[config.mk]
export PLATFORM = ihp-sg13g2
export DESIGN_NAME = ad_serdes_tx_gearbox_flat
export DESIGN_NICKNAME = d
export VERILOG_FILES = /design/src/rtl/ad_serdes_tx_gearbox_if.sv /design/src/rtl/ad_serdes_tx_gearbox.sv /design/src/flat_wrapper.sv
export SDC_FILE = /design/constraint.sdc
export NUM_CORES = 1
export LEC_CHECK = 0
export BUFFER_PORTS_ARGS = -buffer_cell sg13g2_buf_2
export CAP_MARGIN = 5
export CELL_PAD_IN_SITES_DETAIL_PLACEMENT = 0
export CELL_PAD_IN_SITES_GLOBAL_PLACEMENT = 1
export CORE_MARGIN = 24
export CORE_UTILIZATION = 50
export CTS_CLUSTER_DIAMETER = 150
export DETAILED_ROUTE_END_ITERATION = 8
export PLACE_DENSITY = 0.95
export SYNTH_ARGS = -nofsm -noshare
export SYNTH_HDL_FRONTEND = slang
export SYNTH_SLANG_ARGS = --single-unit
[constraint.sdc]
create_clock -name clk -period 2 [get_ports clk]
set_input_delay 0.3 -clock clk [delete_from_list [all_inputs] [get_ports clk]]
set_output_delay 0.3 -clock clk [all_outputs]
set_load 0.1 [all_outputs]
[src/rtl/ad_serdes_tx_gearbox_if.sv]
// Parallel word handshake between the DAC/LVDS data path and the transmit gearbox.
// Latency: none; this only bundles wires.
// Backpressure: a word transfers on a rising edge where s_valid and s_ready are both high.
interface ad_serdes_tx_gearbox_if #(
    parameter int DATA_WIDTH    = 16,
    parameter int SERDES_FACTOR = 8
);
    // Slot k sits at [k*DATA_WIDTH +: DATA_WIDTH]; slot 0 goes out first.
    logic [DATA_WIDTH*SERDES_FACTOR-1:0] s_data;
    logic                                s_valid;
    logic                                s_ready;

    modport master (
        output s_data,
        output s_valid,
        input  s_ready
    );

    modport slave (
        input  s_data,
        input  s_valid,
        output s_ready
    );
endinterface

[src/rtl/ad_serdes_tx_gearbox.sv]
// Fabric transmit gearbox: one parallel word in, 1 (SDR) or 2 (DDR) slots per lane per clock out.
// Latency: slot 0 appears the cycle after the load edge; accept-to-first-slot is 1..N+1 cycles.
// Backpressure: one-word hold buffer; s_ready is low only while hold is full off a load edge.
module ad_serdes_tx_gearbox #(
    parameter int DATA_WIDTH    = 16,
    parameter int SERDES_FACTOR = 8,
    parameter bit DDR_OR_SDR_N  = 1'b1,
    parameter bit IDLE_SLOT     = 1'b0,
    parameter int CNT_WIDTH     = 16
) (
    input  logic                     clk,
    input  logic                     rstn,
    ad_serdes_tx_gearbox_if.slave    s,
    input  logic                     train_en,
    input  logic [SERDES_FACTOR-1:0] train_pattern,
    input  logic                     underflow_clr,
    output logic [DATA_WIDTH-1:0]    data_out_0,
    output logic [DATA_WIDTH-1:0]    data_out_1,
    output logic                     underflow,
    output logic [CNT_WIDTH-1:0]     underflow_cnt
);
    localparam int B      = DDR_OR_SDR_N ? 2 : 1;
    localparam int N      = SERDES_FACTOR / B;
    localparam int BEAT_W = (N > 1) ? $clog2(N) : 1;
    localparam int WORD_W = DATA_WIDTH * SERDES_FACTOR;
    localparam int STEP_W = B * DATA_WIDTH;

    localparam logic [BEAT_W-1:0] LAST_BEAT = BEAT_W'(N - 1);
    localparam logic [WORD_W-1:0] IDLE_WORD = {WORD_W{IDLE_SLOT}};
    // Slots vacated at the top of the shift register refill with the idle level.
    localparam logic [WORD_W-1:0] FILL_MASK = ~({WORD_W{1'b1}} >> STEP_W);

    if (SERDES_FACTOR < 2 || SERDES_FACTOR > 16 ||
        (DDR_OR_SDR_N && (SERDES_FACTOR % 2 != 0))) begin : g_bad_param
        $error("ad_serdes_tx_gearbox: illegal SERDES_FACTOR for the selected rate");
    end

    logic [BEAT_W-1:0] beat_q;
    logic [WORD_W-1:0] shift_q;
    logic [WORD_W-1:0] hold_q;
    logic              hold_full_q;
    logic              run_q;
    logic [WORD_W-1:0] train_word;
    logic              load_edge;
    logic              load_now;
    logic              idle_load;
    logic              accept;

    // Word boundary: every load_edge reloads the shift register (training, hold or idle).
    assign load_edge = (beat_q == LAST_BEAT);
    // Hold drains into shift only when training is not overriding this boundary.
    assign load_now  = load_edge && !train_en;
    assign idle_load = load_now && !hold_full_q;
    // run_q keeps ready low through reset and rises on the first edge after release.
    assign s.s_ready = run_q && (!hold_full_q || load_now);
    assign accept    = s.s_valid && s.s_ready;

    // Replicate training bit k across every lane of slot k.
    always_comb begin
        train_word = '0;
        for (int k = 0; k < SERDES_FACTOR; k++) begin
            train_word[k*DATA_WIDTH +: DATA_WIDTH] = {DATA_WIDTH{train_pattern[k]}};
        end
    end

    // Beat counter, shift register and one-word hold buffer; data always flows hold -> shift.
    always_ff @(posedge clk or negedge rstn) begin
        if (!rstn) begin
            beat_q      <= LAST_BEAT;
            shift_q     <= IDLE_WORD;
            hold_q      <= IDLE_WORD;
            hold_full_q <= 1'b0;
            run_q       <= 1'b0;
        end else begin
            run_q  <= 1'b1;
            beat_q <= load_edge ? '0 : beat_q + BEAT_W'(1);

            if (load_edge) begin
                if (train_en) begin
                    shift_q <= train_word;
                end else if (hold_full_q) begin
                    shift_q <= hold_q;
                end else begin
                    shift_q <= IDLE_WORD;
                end
            end else begin
                shift_q <= (shift_q >> STEP_W) | (IDLE_WORD & FILL_MASK);
            end

            if (accept) begin
                hold_q <= s.s_data;
            end
            if (load_now) begin
                hold_full_q <= accept;
            end else if (accept) begin
                hold_full_q <= 1'b1;
            end
        end
    end

    // Underflow pulse and saturating idle-word counter; a clear beats a same-edge increment.
    always_ff @(posedge clk or negedge rstn) begin
        if (!rstn) begin
            underflow     <= 1'b0;
            underflow_cnt <= '0;
        end else begin
            underflow <= idle_load;
            if (underflow_clr) begin
                underflow_cnt <= '0;
            end else if (idle_load && (underflow_cnt != {CNT_WIDTH{1'b1}})) begin
                underflow_cnt <= underflow_cnt + CNT_WIDTH'(1);
            end
        end
    end

    // Outputs come straight from shift register flops; no input reaches them combinationally.
    assign data_out_0 = shift_q[0 +: DATA_WIDTH];
    assign data_out_1 = (B == 2) ? shift_q[DATA_WIDTH +: DATA_WIDTH] : shift_q[0 +: DATA_WIDTH];

endmodule

[src/flat_wrapper.sv]
// flat-port wrapper written by rule: the top's interface ports become plain ports
module ad_serdes_tx_gearbox_flat 
#(
    parameter int DATA_WIDTH    = 16,
    parameter int SERDES_FACTOR = 8,
    parameter bit DDR_OR_SDR_N  = 1'b1,
    parameter bit IDLE_SLOT     = 1'b0,
    parameter int CNT_WIDTH     = 16
)
  (clk, rstn, train_en, train_pattern, underflow_clr, data_out_0, data_out_1, underflow, underflow_cnt, s_s_data, s_s_valid, s_s_ready);
  ad_serdes_tx_gearbox_if #(.DATA_WIDTH(DATA_WIDTH), .SERDES_FACTOR(SERDES_FACTOR)) s_i ();
  input  logic clk;
  input  logic rstn;
  input  logic train_en;
  input  logic [SERDES_FACTOR-1:0] train_pattern;
  input  logic underflow_clr;
  output logic [DATA_WIDTH-1:0] data_out_0;
  output logic [DATA_WIDTH-1:0] data_out_1;
  output logic underflow;
  output logic [CNT_WIDTH-1:0] underflow_cnt;
  input wire logic [$bits(s_i.s_data)-1:0] s_s_data;
  input wire logic [$bits(s_i.s_valid)-1:0] s_s_valid;
  output wire logic [$bits(s_i.s_ready)-1:0] s_s_ready;
  assign s_i.s_data = s_s_data;
  assign s_i.s_valid = s_s_valid;
  assign s_s_ready = s_i.s_ready;
  ad_serdes_tx_gearbox #(.DATA_WIDTH(DATA_WIDTH), .SERDES_FACTOR(SERDES_FACTOR), .DDR_OR_SDR_N(DDR_OR_SDR_N), .IDLE_SLOT(IDLE_SLOT), .CNT_WIDTH(CNT_WIDTH)) u_core (.clk(clk), .rstn(rstn), .s(s_i), .train_en(train_en), .train_pattern(train_pattern), .underflow_clr(underflow_clr), .data_out_0(data_out_0), .data_out_1(data_out_1), .underflow(underflow), .underflow_cnt(underflow_cnt));
endmodule
-- After elaboration in Yosys (flattened, before gate mapping)
Index checks and enable logic that the tools add are counted.
- input bits: 141
- output and inout port bits: 50
- word-level logic and storage cells: 29
- register bits after elaboration: 277
- add/subtract/negate cells: 2
- eq/ne operators: 2
- reductions and logical operators: 10
- mux-type cells: 8
- operators with widths (operator ; count):
    2-to-1 mux 128 bit ; 3
    2-to-1 mux 16 bit ; 2
    adder 16 x 1 -> 16 bit, second input constant ; 1
    != test 16 bit, second input constant ; 1
    logical AND 1 bit ; 5
    nonzero test 2 bit ; 2
    adder 2 x 1 -> 2 bit, second input constant ; 1
    equality test 2 bit, second input constant ; 1
    logical NOT 1 bit ; 2
    2-to-1 mux 1 bit ; 2
    2-to-1 mux 2 bit ; 1
    logical OR 1 bit ; 1

-- Logic depth before layout (Yosys ltp)
Gate-level depths: netlist of the first run.
- depth in word-level cells: 7
- mapped depth: 8
- depth with buffers taken out: 5

-- Worst setup path before layout of the first run
OpenSTA, ideal clock, no wires.
- kind: reg-to-reg
- start point: reg u_core.underflow_cnt[7]
- end point: reg u_core.underflow_cnt[13]
- library setup time: 0.122 ns
- clock period less this slack: 1.488 ns
- required time: 1.878 ns
- data arrival time: 1.366 ns
- path buffers: 0
- stages on the path, launching flop included: 5
- path slack: 0.512 ns
- cells stage by stage: dfrbpq_1 > nand4_1 > nor4_2 > and3_1 > mux2_1
- word-level cells in the longest chain between the ends: 3
- elaborated cells between the ends (all ways): 6
- those cells by class: 1 x add/sub; 1 x eq/ne; 2 x mux; 2 x reduce/logical
- ends and longest elaborated chain (element ; RTL line ; text):
    start, declared ; ad_serdes_tx_gearbox.sv:20 ; output logic [CNT_WIDTH-1:0] underflow_cnt
    start signal, assigned ; ad_serdes_tx_gearbox.sv:111 ; underflow_cnt <= underflow_cnt + CNT_WIDTH'(1);
    adder 16 x 1 -> 16 bit / != test 16 bit (equally long branches) ; ad_serdes_tx_gearbox.sv:111, ad_serdes_tx_gearbox.sv:110 ;
    2-to-1 mux 16 bit / logical AND 1 bit (equally long branches) ; ad_serdes_tx_gearbox.sv:110 ; end else if (idle_load && (underflow_cnt != {CNT_WIDTH{1'b1}})) begin
    2-to-1 mux 16 bit / nonzero test 2 bit (equally long branches) ; n/a ;
Several ways; a longest one is shown, not always the timed one. The select of a mux whose other input is x is not followed.
A chain may end at the register's enable or synchronous reset.

-- Worst setup path in the final report of the first run
- start point: reg u_core.beat_q[0]
- end point: reg u_core.hold_q[75]
- word-level cells in the longest chain between the ends: 5
- ends and longest elaborated chain (element ; RTL line ; text):
    start, declared ; ad_serdes_tx_gearbox.sv:38 ; logic [BEAT_W-1:0] beat_q;
    start signal, assigned ; ad_serdes_tx_gearbox.sv:76 ; beat_q <= load_edge ? '0 : beat_q + BEAT_W'(1);
    equality test 2 bit ; ad_serdes_tx_gearbox.sv:50 ; assign load_edge = (beat_q == LAST_BEAT);
    logical AND 1 bit ; ad_serdes_tx_gearbox.sv:52 ; assign load_now = load_edge && !train_en;
    logical OR 1 bit ; ad_serdes_tx_gearbox.sv:55 ; assign s.s_ready = run_q && (!hold_full_q || load_now);
    logical AND 1 bit ; ad_serdes_tx_gearbox.sv:55 ;
    logical AND 1 bit ; ad_serdes_tx_gearbox.sv:56 ; assign accept = s.s_valid && s.s_ready;
    end signal, assigned ; ad_serdes_tx_gearbox.sv:91 ; hold_q <= s.s_data;
    end, declared ; ad_serdes_tx_gearbox.sv:40 ; logic [WORD_W-1:0] hold_q;
Every way passes these cells.

==> flow_metrics.tcl, run 1 <==
set metrics [dict create \
    status "finished, final reports clean" \
    p_leak_nw 1140 \
    synthesis.area_sq_um 20500 \
    synth_warnings 1 \
    finalHoldViolCount 0 \
    grt_pass1_wl_um 54700 \
    fillers 1898 \
    cp-end-kind "register" \
    tap-cell-count 0 \
    metal3RoutedLength_um 16500 \
    wl_metal4_um 810 \
    cts.clk_slew.worst_paths_ns 0.03 \
    final_cell_area_sq_um 24500 \
    die_h_um 250 \
    ys_types 28 \
    cts_sinks 277 \
    synth_ff_type "dfrbpq_1" \
    intPower_mw 12.8 \
    core_sq_um 39700 \
    multiInputGateArea_sq_um 5470 \
    synthesis.nets 1086 \
    setup_ws_ns 0.414 \
    reg2regPathDepth 6 \
    dr.pass1.iters 4 \
    route.detailed.drc 0 \
    clockPowerShare_pct 31.0 \
    worst_slew_pin_slew_ns 0.332 \
    cts_root_buf "buf_8" \
    routed_wl_um 36400 \
    antenna_left 0 \
    p_per_area_nw_per_um2 635 \
    synthCells 945 \
    worstPathArrival_ns 1.77 \
    grt_start_max_net_pins 9 \
    path_max_fanout 8 \
    fmax_ghz 0.630 \
    p_seq_share_pct 59.4 \
    required_ns 2.18 \
    finalCritPeriodShare_pct 79.3 \
    place.gp.congestion 0.513 \
    ctsHoldBuffers 0 \
    power.net_switching_mw 2.70 \
    antenna_found_initial 0 \
    clk_path_buf_depth 3 \
    io_buffers 190 \
    antenna_cells 0 \
    startpoint "u_core.beat_q[0]" \
    cts_buffers 44 \
    drt-initial-drc-count 362 \
    syn_avg_cell_area_sq_um 21.7 \
    ctsResizeCount 0 \
    cpPeakStageDelay_ns 0.28 \
    cp_slowest_cell "nand3_1" \
    path_common_cell "buf_1" \
    nNetsFinal 1373 \
    regArea_sq_um 13600 \
    dieArea_sq_um 62700 \
    rows 52 \
    synth_top_area_cell "dfrbpq_1" \
    clkLatencyLatePin_ns 0.30 \
    r2r-start "u_core.beat_q[0]" \
    wl_per_cell_um 29.4 \
    initial_core_util_pct 51.6 \
    grt_pass1_vias 7825 \
    seq_area_frac_synth_pct 66.2 \
    cts_tree "done" \
    area_growth_pct 19.3 \
    dp_cells 1186 \
    htree_levels 3 \
    finalSetupViolCount 0 \
    drive_gt1_share_pct 20.1 \
    instances_no_fill 1236 \
    io_pins 191 \
    hold_ws_ns 0.169 \
    drv_cap 0 \
    worstHoldPathType "primary input to register" \
    rsz0062_at_grt "no" \
    place_area_sq_um 22400 \
    gr-usage-all-layers_pct 7.54 \
    synth_seq_cells 277 \
    finalPower_mw 15.5 \
    place_ws_ns 0.345 \
    drv_fanout 0 \
    dpl.hpwl_um 28700 \
    overflow 0 \
    wl_metal2_um 19000 \
    cts_setup_buffers 0 \
    clock_skew_ns 0.00776 \
    irDropWorstVdd_v 0.0107 \
    synthTopCellsByArea "dfrbpq_1 66%, mux2_1 12%, a22oi_1 5.1%" \
    die_w_um 250 \
    yosysTopAreaCellShare_pct 66.2 \
    finalCoreUtilization_pct 61.6 \
    hold_depth 2 \
    critPathKind "register to register" \
    power_frac_comb_pct 9.6 \
    num_vias 7352 \
    slew_headroom_pct 86.7 \
    min_period_ns 1.59 \
    vias_per_cell 5.95 \
    p_sw_share_pct 17.4 \
    crit_path_cell_trace "or2_1 -> o21ai_1 -> nand3_1 -> buf_1 -> buf_1 -> mux2_1" \
    worst_setup_path_start_kind "register" \
    hp-start "underflow_clr" \
    maxSlewViolCount 0 \
    finalSetupTns_ns 0 \
]
[critical path, delay by kind of cell, from the launching register on]
| family | cells | cell delay [ns] |
|---|---|---|
| multiplexers | 1 | 0.17 |
| buffers and inverters | 2 | 0.47 |
| AO/OA/AOI/OAI | 1 | 0.18 |
| AND/OR/NAND/NOR | 2 | 0.44 |
| flip-flops | 1 | 0.20 |
[metal layers]
layer / GRT usage (%) / part of all wire [%]
Metal5: 0 / 0
Metal4: 0.0900 / 2.2
Metal3: 12.3 / 46
Metal2: 18.4 / 52
[layout by cell type (no fill, tap or decap)]
cell type | synthesis | final
and2_1 | 2 | 2
nand2_1 | 134 | 134
nor2b_1 | 9 | 9
inv_1 | 103 | 103
nor2_1 | 11 | 11
nor4_1 | 2 | 2
buf_16 | 0 | 40
xnor2_1 | 1 | 1
a22oi_1 | 96 | 96
buf_2 | 3 | 194
and4_1 | 2 | 2
o21ai_1 | 3 | 3
and3_1 | 2 | 2
or4_1 | 1 | 1
nor4_2 | 1 | 1
buf_1 | 75 | 138
or3_1 | 1 | 1
nand3_1 | 6 | 6
nor3_2 | 1 | 1
or2_1 | 1 | 1
mux2_1 | 135 | 135
dfrbpq_1 | 277 | 277
a21oi_1 | 48 | 48
nand4_1 | 5 | 5
tiehi | 1 | 1
buf_8 | 12 | 11
inv_2 | 1 | 1
nor3_1 | 10 | 10
[cells by family (layout without fill, tap and decap cells)]
| group | after synthesis | after routing | share of synthesized area [%] |
|---|---|---|---|
| buffers and inverters | 196 | 487 | 7.08 |
| AO/OA/AOI/OAI | 147 | 147 | 7.34 |
| multiplexers | 135 | 135 | 11.9 |
| other | 1 | 1 | 0.0354 |
| XOR/XNOR | 1 | 1 | 0.0708 |
| AND/OR/NAND/NOR | 188 | 188 | 7.33 |
| flip-flops | 277 | 277 | 66.2 |
[layout make-up]
cell class | instances | area share [%]
multi-input cells | 471 | 22.4
repair buffers | 333 | 11.4
flip-flops and latches | 277 | 55.5
inverters | 104 | 2.32
tie cells | 1 | 0.0297
clock buffers | 50 | 8.38
[flip-flops by register name, summed over array words and instances, names as in the netlist]
name and flops:
u_core.run_q 1, u_core.underflow 1, u_core.underflow_cnt 16, u_core.beat_q 2
u_core.hold_full_q 1, u_core.hold_q 128, u_core.shift_q 128
[Yosys cell counts, types with 5 or more instances]
| cell type | n |
|---|---|
| dfrbpq_1 | 277 |
| mux2_1 | 135 |
| nand2_1 | 134 |
| inv_1 | 103 |
| a22oi_1 | 96 |
| buf_1 | 75 |
| a21oi_1 | 48 |
| buf_8 | 12 |
| nor2_1 | 11 |
| nor3_1 | 10 |
| nor2b_1 | 9 |
| nand3_1 | 6 |
| nand4_1 | 5 |
[worst paths after layout]
| path | end | slack [ns] |
|---|---|---|
| max in group asynchronous | u_core.hold_q[124] | 1.07 |
| hold / removal | u_core.underflow_cnt[7] | 0.17 |
| min in group asynchronous | u_core.shift_q[124] | 0.42 |
| setup reg to reg | u_core.hold_q[75] | 0.41 |
| setup / recovery | u_core.hold_q[75] | 0.41 |
| hold reg to reg | u_core.shift_q[51] | 0.27 |
[power by group through the flow]
stage          logic [mW]  clock network [mW]  registers, mW
2_1_floorplan        1.13                   0           9.16
3_3_place_gp         1.45                   0           9.27
3_5_place_dp         1.49                   0           9.28
4_1_cts              1.50                4.86           9.24
5_1_grt              1.61                5.06           9.32
6_report             1.49                4.81           9.22
Power figures use the tool's default switching activity.
==> run 2: changes to the inputs <==
--- a/config.mk
+++ b/config.mk
@@ -10,10 +10,10 @@
 export CELL_PAD_IN_SITES_DETAIL_PLACEMENT = 0
 export CELL_PAD_IN_SITES_GLOBAL_PLACEMENT = 1
 export CORE_MARGIN = 24
-export CORE_UTILIZATION = 50
+export CORE_UTILIZATION = 46
 export CTS_CLUSTER_DIAMETER = 150
 export DETAILED_ROUTE_END_ITERATION = 8
-export PLACE_DENSITY = 0.95
+export PLACE_DENSITY = 0.91
 export SYNTH_ARGS = -nofsm -noshare
 export SYNTH_HDL_FRONTEND = slang
 export SYNTH_SLANG_ARGS = --single-unit
==> constraint.sdc (replaced) <==
create_clock -name clk -period 1.6 [get_ports clk]
set_input_delay 0.24 -clock clk [delete_from_list [all_inputs] [get_ports clk]]
set_output_delay 0.24 -clock clk [all_outputs]
set_load 0.1 [all_outputs]
==> run 2 against run 1 <==
Against the previous run: worst setup slack worse by 0.31 ns; combinational power up 26%; clock power up 26%; die area up 7.0%; worst hold slack worse by 0.076 ns; fmax up 6.0%; sequential share of layout area down 0.36 points; critical endpoint is now u_core.hold_q[37]; largest power group unchanged.
==> flow_metrics.tcl, run 2 (synthesis gave the netlist of run 1 again) <==
set metrics [dict create \
    fmax_ghz 0.668 \
    regArea_sq_um 13600 \
    wl_metal2_um 19400 \
    cts.clk_slew.worst_paths_ns 0.03 \
    clkLatencyLatePin_ns 0.31 \
    routed_wl_um 37200 \
    tap-cell-count 0 \
    metal3RoutedLength_um 16800 \
    die_h_um 259 \
    place_ws_ns 0.0700 \
    ctsResizeCount 0 \
    reg2regPathDepth 6 \
    grt_pass1_wl_um 55700 \
    worstPathArrival_ns 1.68 \
    wl_metal4_um 960 \
    io_buffers 190 \
    dpl.hpwl_um 29400 \
    cts_buffers 44 \
    place.gp.congestion 0.511 \
    path_common_cell "buf_1" \
    cts_setup_buffers 0 \
    ctsHoldBuffers 0 \
    antenna_cells 0 \
    worst_slew_pin_slew_ns 0.384 \
    grt_pass1_vias 8037 \
    clk_path_buf_depth 3 \
    initial_core_util_pct 46.8 \
    hold_ws_ns 0.0933 \
    drive_gt1_share_pct 21.1 \
    drv_fanout 0 \
    antenna_found_initial 0 \
    grt_start_max_net_pins 9 \
    path_max_fanout 8 \
    crit_path_cell_trace "or2_1 -> o21ai_1 -> nand3_1 -> buf_1 -> buf_1 -> mux2_1" \
    drv_cap 0 \
    hp-start "underflow_clr" \
    p_leak_nw 1380 \
    nNetsFinal 1377 \
    rows 55 \
    area_growth_pct 20.1 \
    io_pins 191 \
    route.detailed.drc 0 \
    reg2reg_slack_ns 0.10 \
    cp_slowest_cell "buf_1" \
    layout_common_cells "277 x dfrbpq_1, 201 x buf_2, 135 x mux2_1" \
    cts_sinks 277 \
    maxSlewViolCount 0 \
    num_vias 7382 \
    dieArea_sq_um 67100 \
    hold_end "u_core.underflow_cnt[15]" \
    critPathKind "register to register" \
    finalSetupViolCount 0 \
    vias_per_cell 5.95 \
    dp_cells 1190 \
    finalSetupTns_ns 0 \
    htree_levels 3 \
    wl_per_cell_um 30.0 \
    reg_top3 "u_core.hold_q x128, u_core.shift_q x128, u_core.underflow_cnt x16" \
    cts_tree "done" \
    rsz0062_at_grt "no" \
    clock_skew_ns 0.0112 \
    p_per_area_nw_per_um2 791 \
    path_delay_family "buffers and inverters" \
    multiInputGateArea_sq_um 5470 \
    dr.pass1.iters 5 \
    status "finished, final reports clean" \
    finalCritPeriodShare_pct 93.6 \
    setup_ws_ns 0.103 \
    r2r-start "u_core.beat_q[0]" \
    worst_setup_path_start_kind "register" \
    cts_root_buf "buf_8" \
    die_w_um 259 \
    worstHoldPathType "primary input to register" \
    drt-initial-drc-count 345 \
    rr_endpoint "u_core.hold_q[37]" \
    irDropWorstVdd_v 0.0149 \
    finalHoldViolCount 0 \
    min_period_ns 1.50 \
    slew_headroom_pct 84.7 \
    hold_depth 2 \
    cp-end-kind "register" \
    cpPeakStageDelay_ns 0.23 \
    required_ns 1.78 \
    gr-usage-all-layers_pct 7.26 \
    antenna_left 0 \
    overflow 0 \
    instances_no_fill 1240 \
    fillers 2246 \
    mostFrequentLayoutCell "dfrbpq_1" \
    critPathBufInv 2 \
    core_sq_um 43800 \
    finalPower_mw 19.5 \
]
run 2: changes by cell type in the layout (fill, tap and decap cells not counted), sizes merged:
| cell | previous run | this run |
|---|---|---|
| buf | 383 | 387 |
run 2: stage by stage:
step	util, %	instance area [sq um]
3_5_place_dp	51.5	22600
6_report	56.2	24600
3_3_place_gp	51.5	22600
4_1_cts	56.2	24600
2_1_floorplan	-	20500
5_1_grt	56.2	24600
run 2: worst max-delay path by stage:
stage / startpoint / end / slack, ns / cells past startpoint
2_1_floorplan: u_core.underflow_cnt[7] / u_core.underflow_cnt[13] / 0.11 / 4
3_3_place_gp: train_en / u_core.underflow_cnt[10] / 0.1 / 6
3_5_place_dp: train_en / u_core.underflow_cnt[10] / 0.07 / 6
4_1_cts: u_core.beat_q[0] / u_core.hold_q[37] / 0.1 / 6
5_1_grt: u_core.beat_q[0] / u_core.hold_q[38] / 0.006 / 6
6_report: u_core.beat_q[0] / u_core.hold_q[37] / 0.10 / 6
run 2: layer usage:
metal / vias up / global-route usage, %
Metal5: - / 0
Metal4: 2 / 0.314
Metal3: 121 / 11.8
Metal2: 3295 / 17.6
Metal1: 3964 / -
run 2: power breakdown:
part           switching, mW  internal [mW]
Combinational           1.03          0.853
Clock                   1.99           4.07
Sequential             0.415           11.1
run 2: area by class of cell:
| class | instances | area share [%] |
|---|---|---|
| tie | 1 | 0.0295 |
| inverter | 104 | 2.31 |
| timing repair buffer | 337 | 12.0 |
| sequential | 277 | 55.1 |
| multi-input combinational | 471 | 22.2 |
| clock buffer | 50 | 8.33 |
run 2: worst register-to-register path, stage delays in order, from the launching register on:
cell and delay, ns:
dfrbpq_1 0.20, or2_1 0.19, o21ai_1 0.17, nand3_1 0.17, buf_1 0.23, buf_1 0.23
mux2_1 0.18
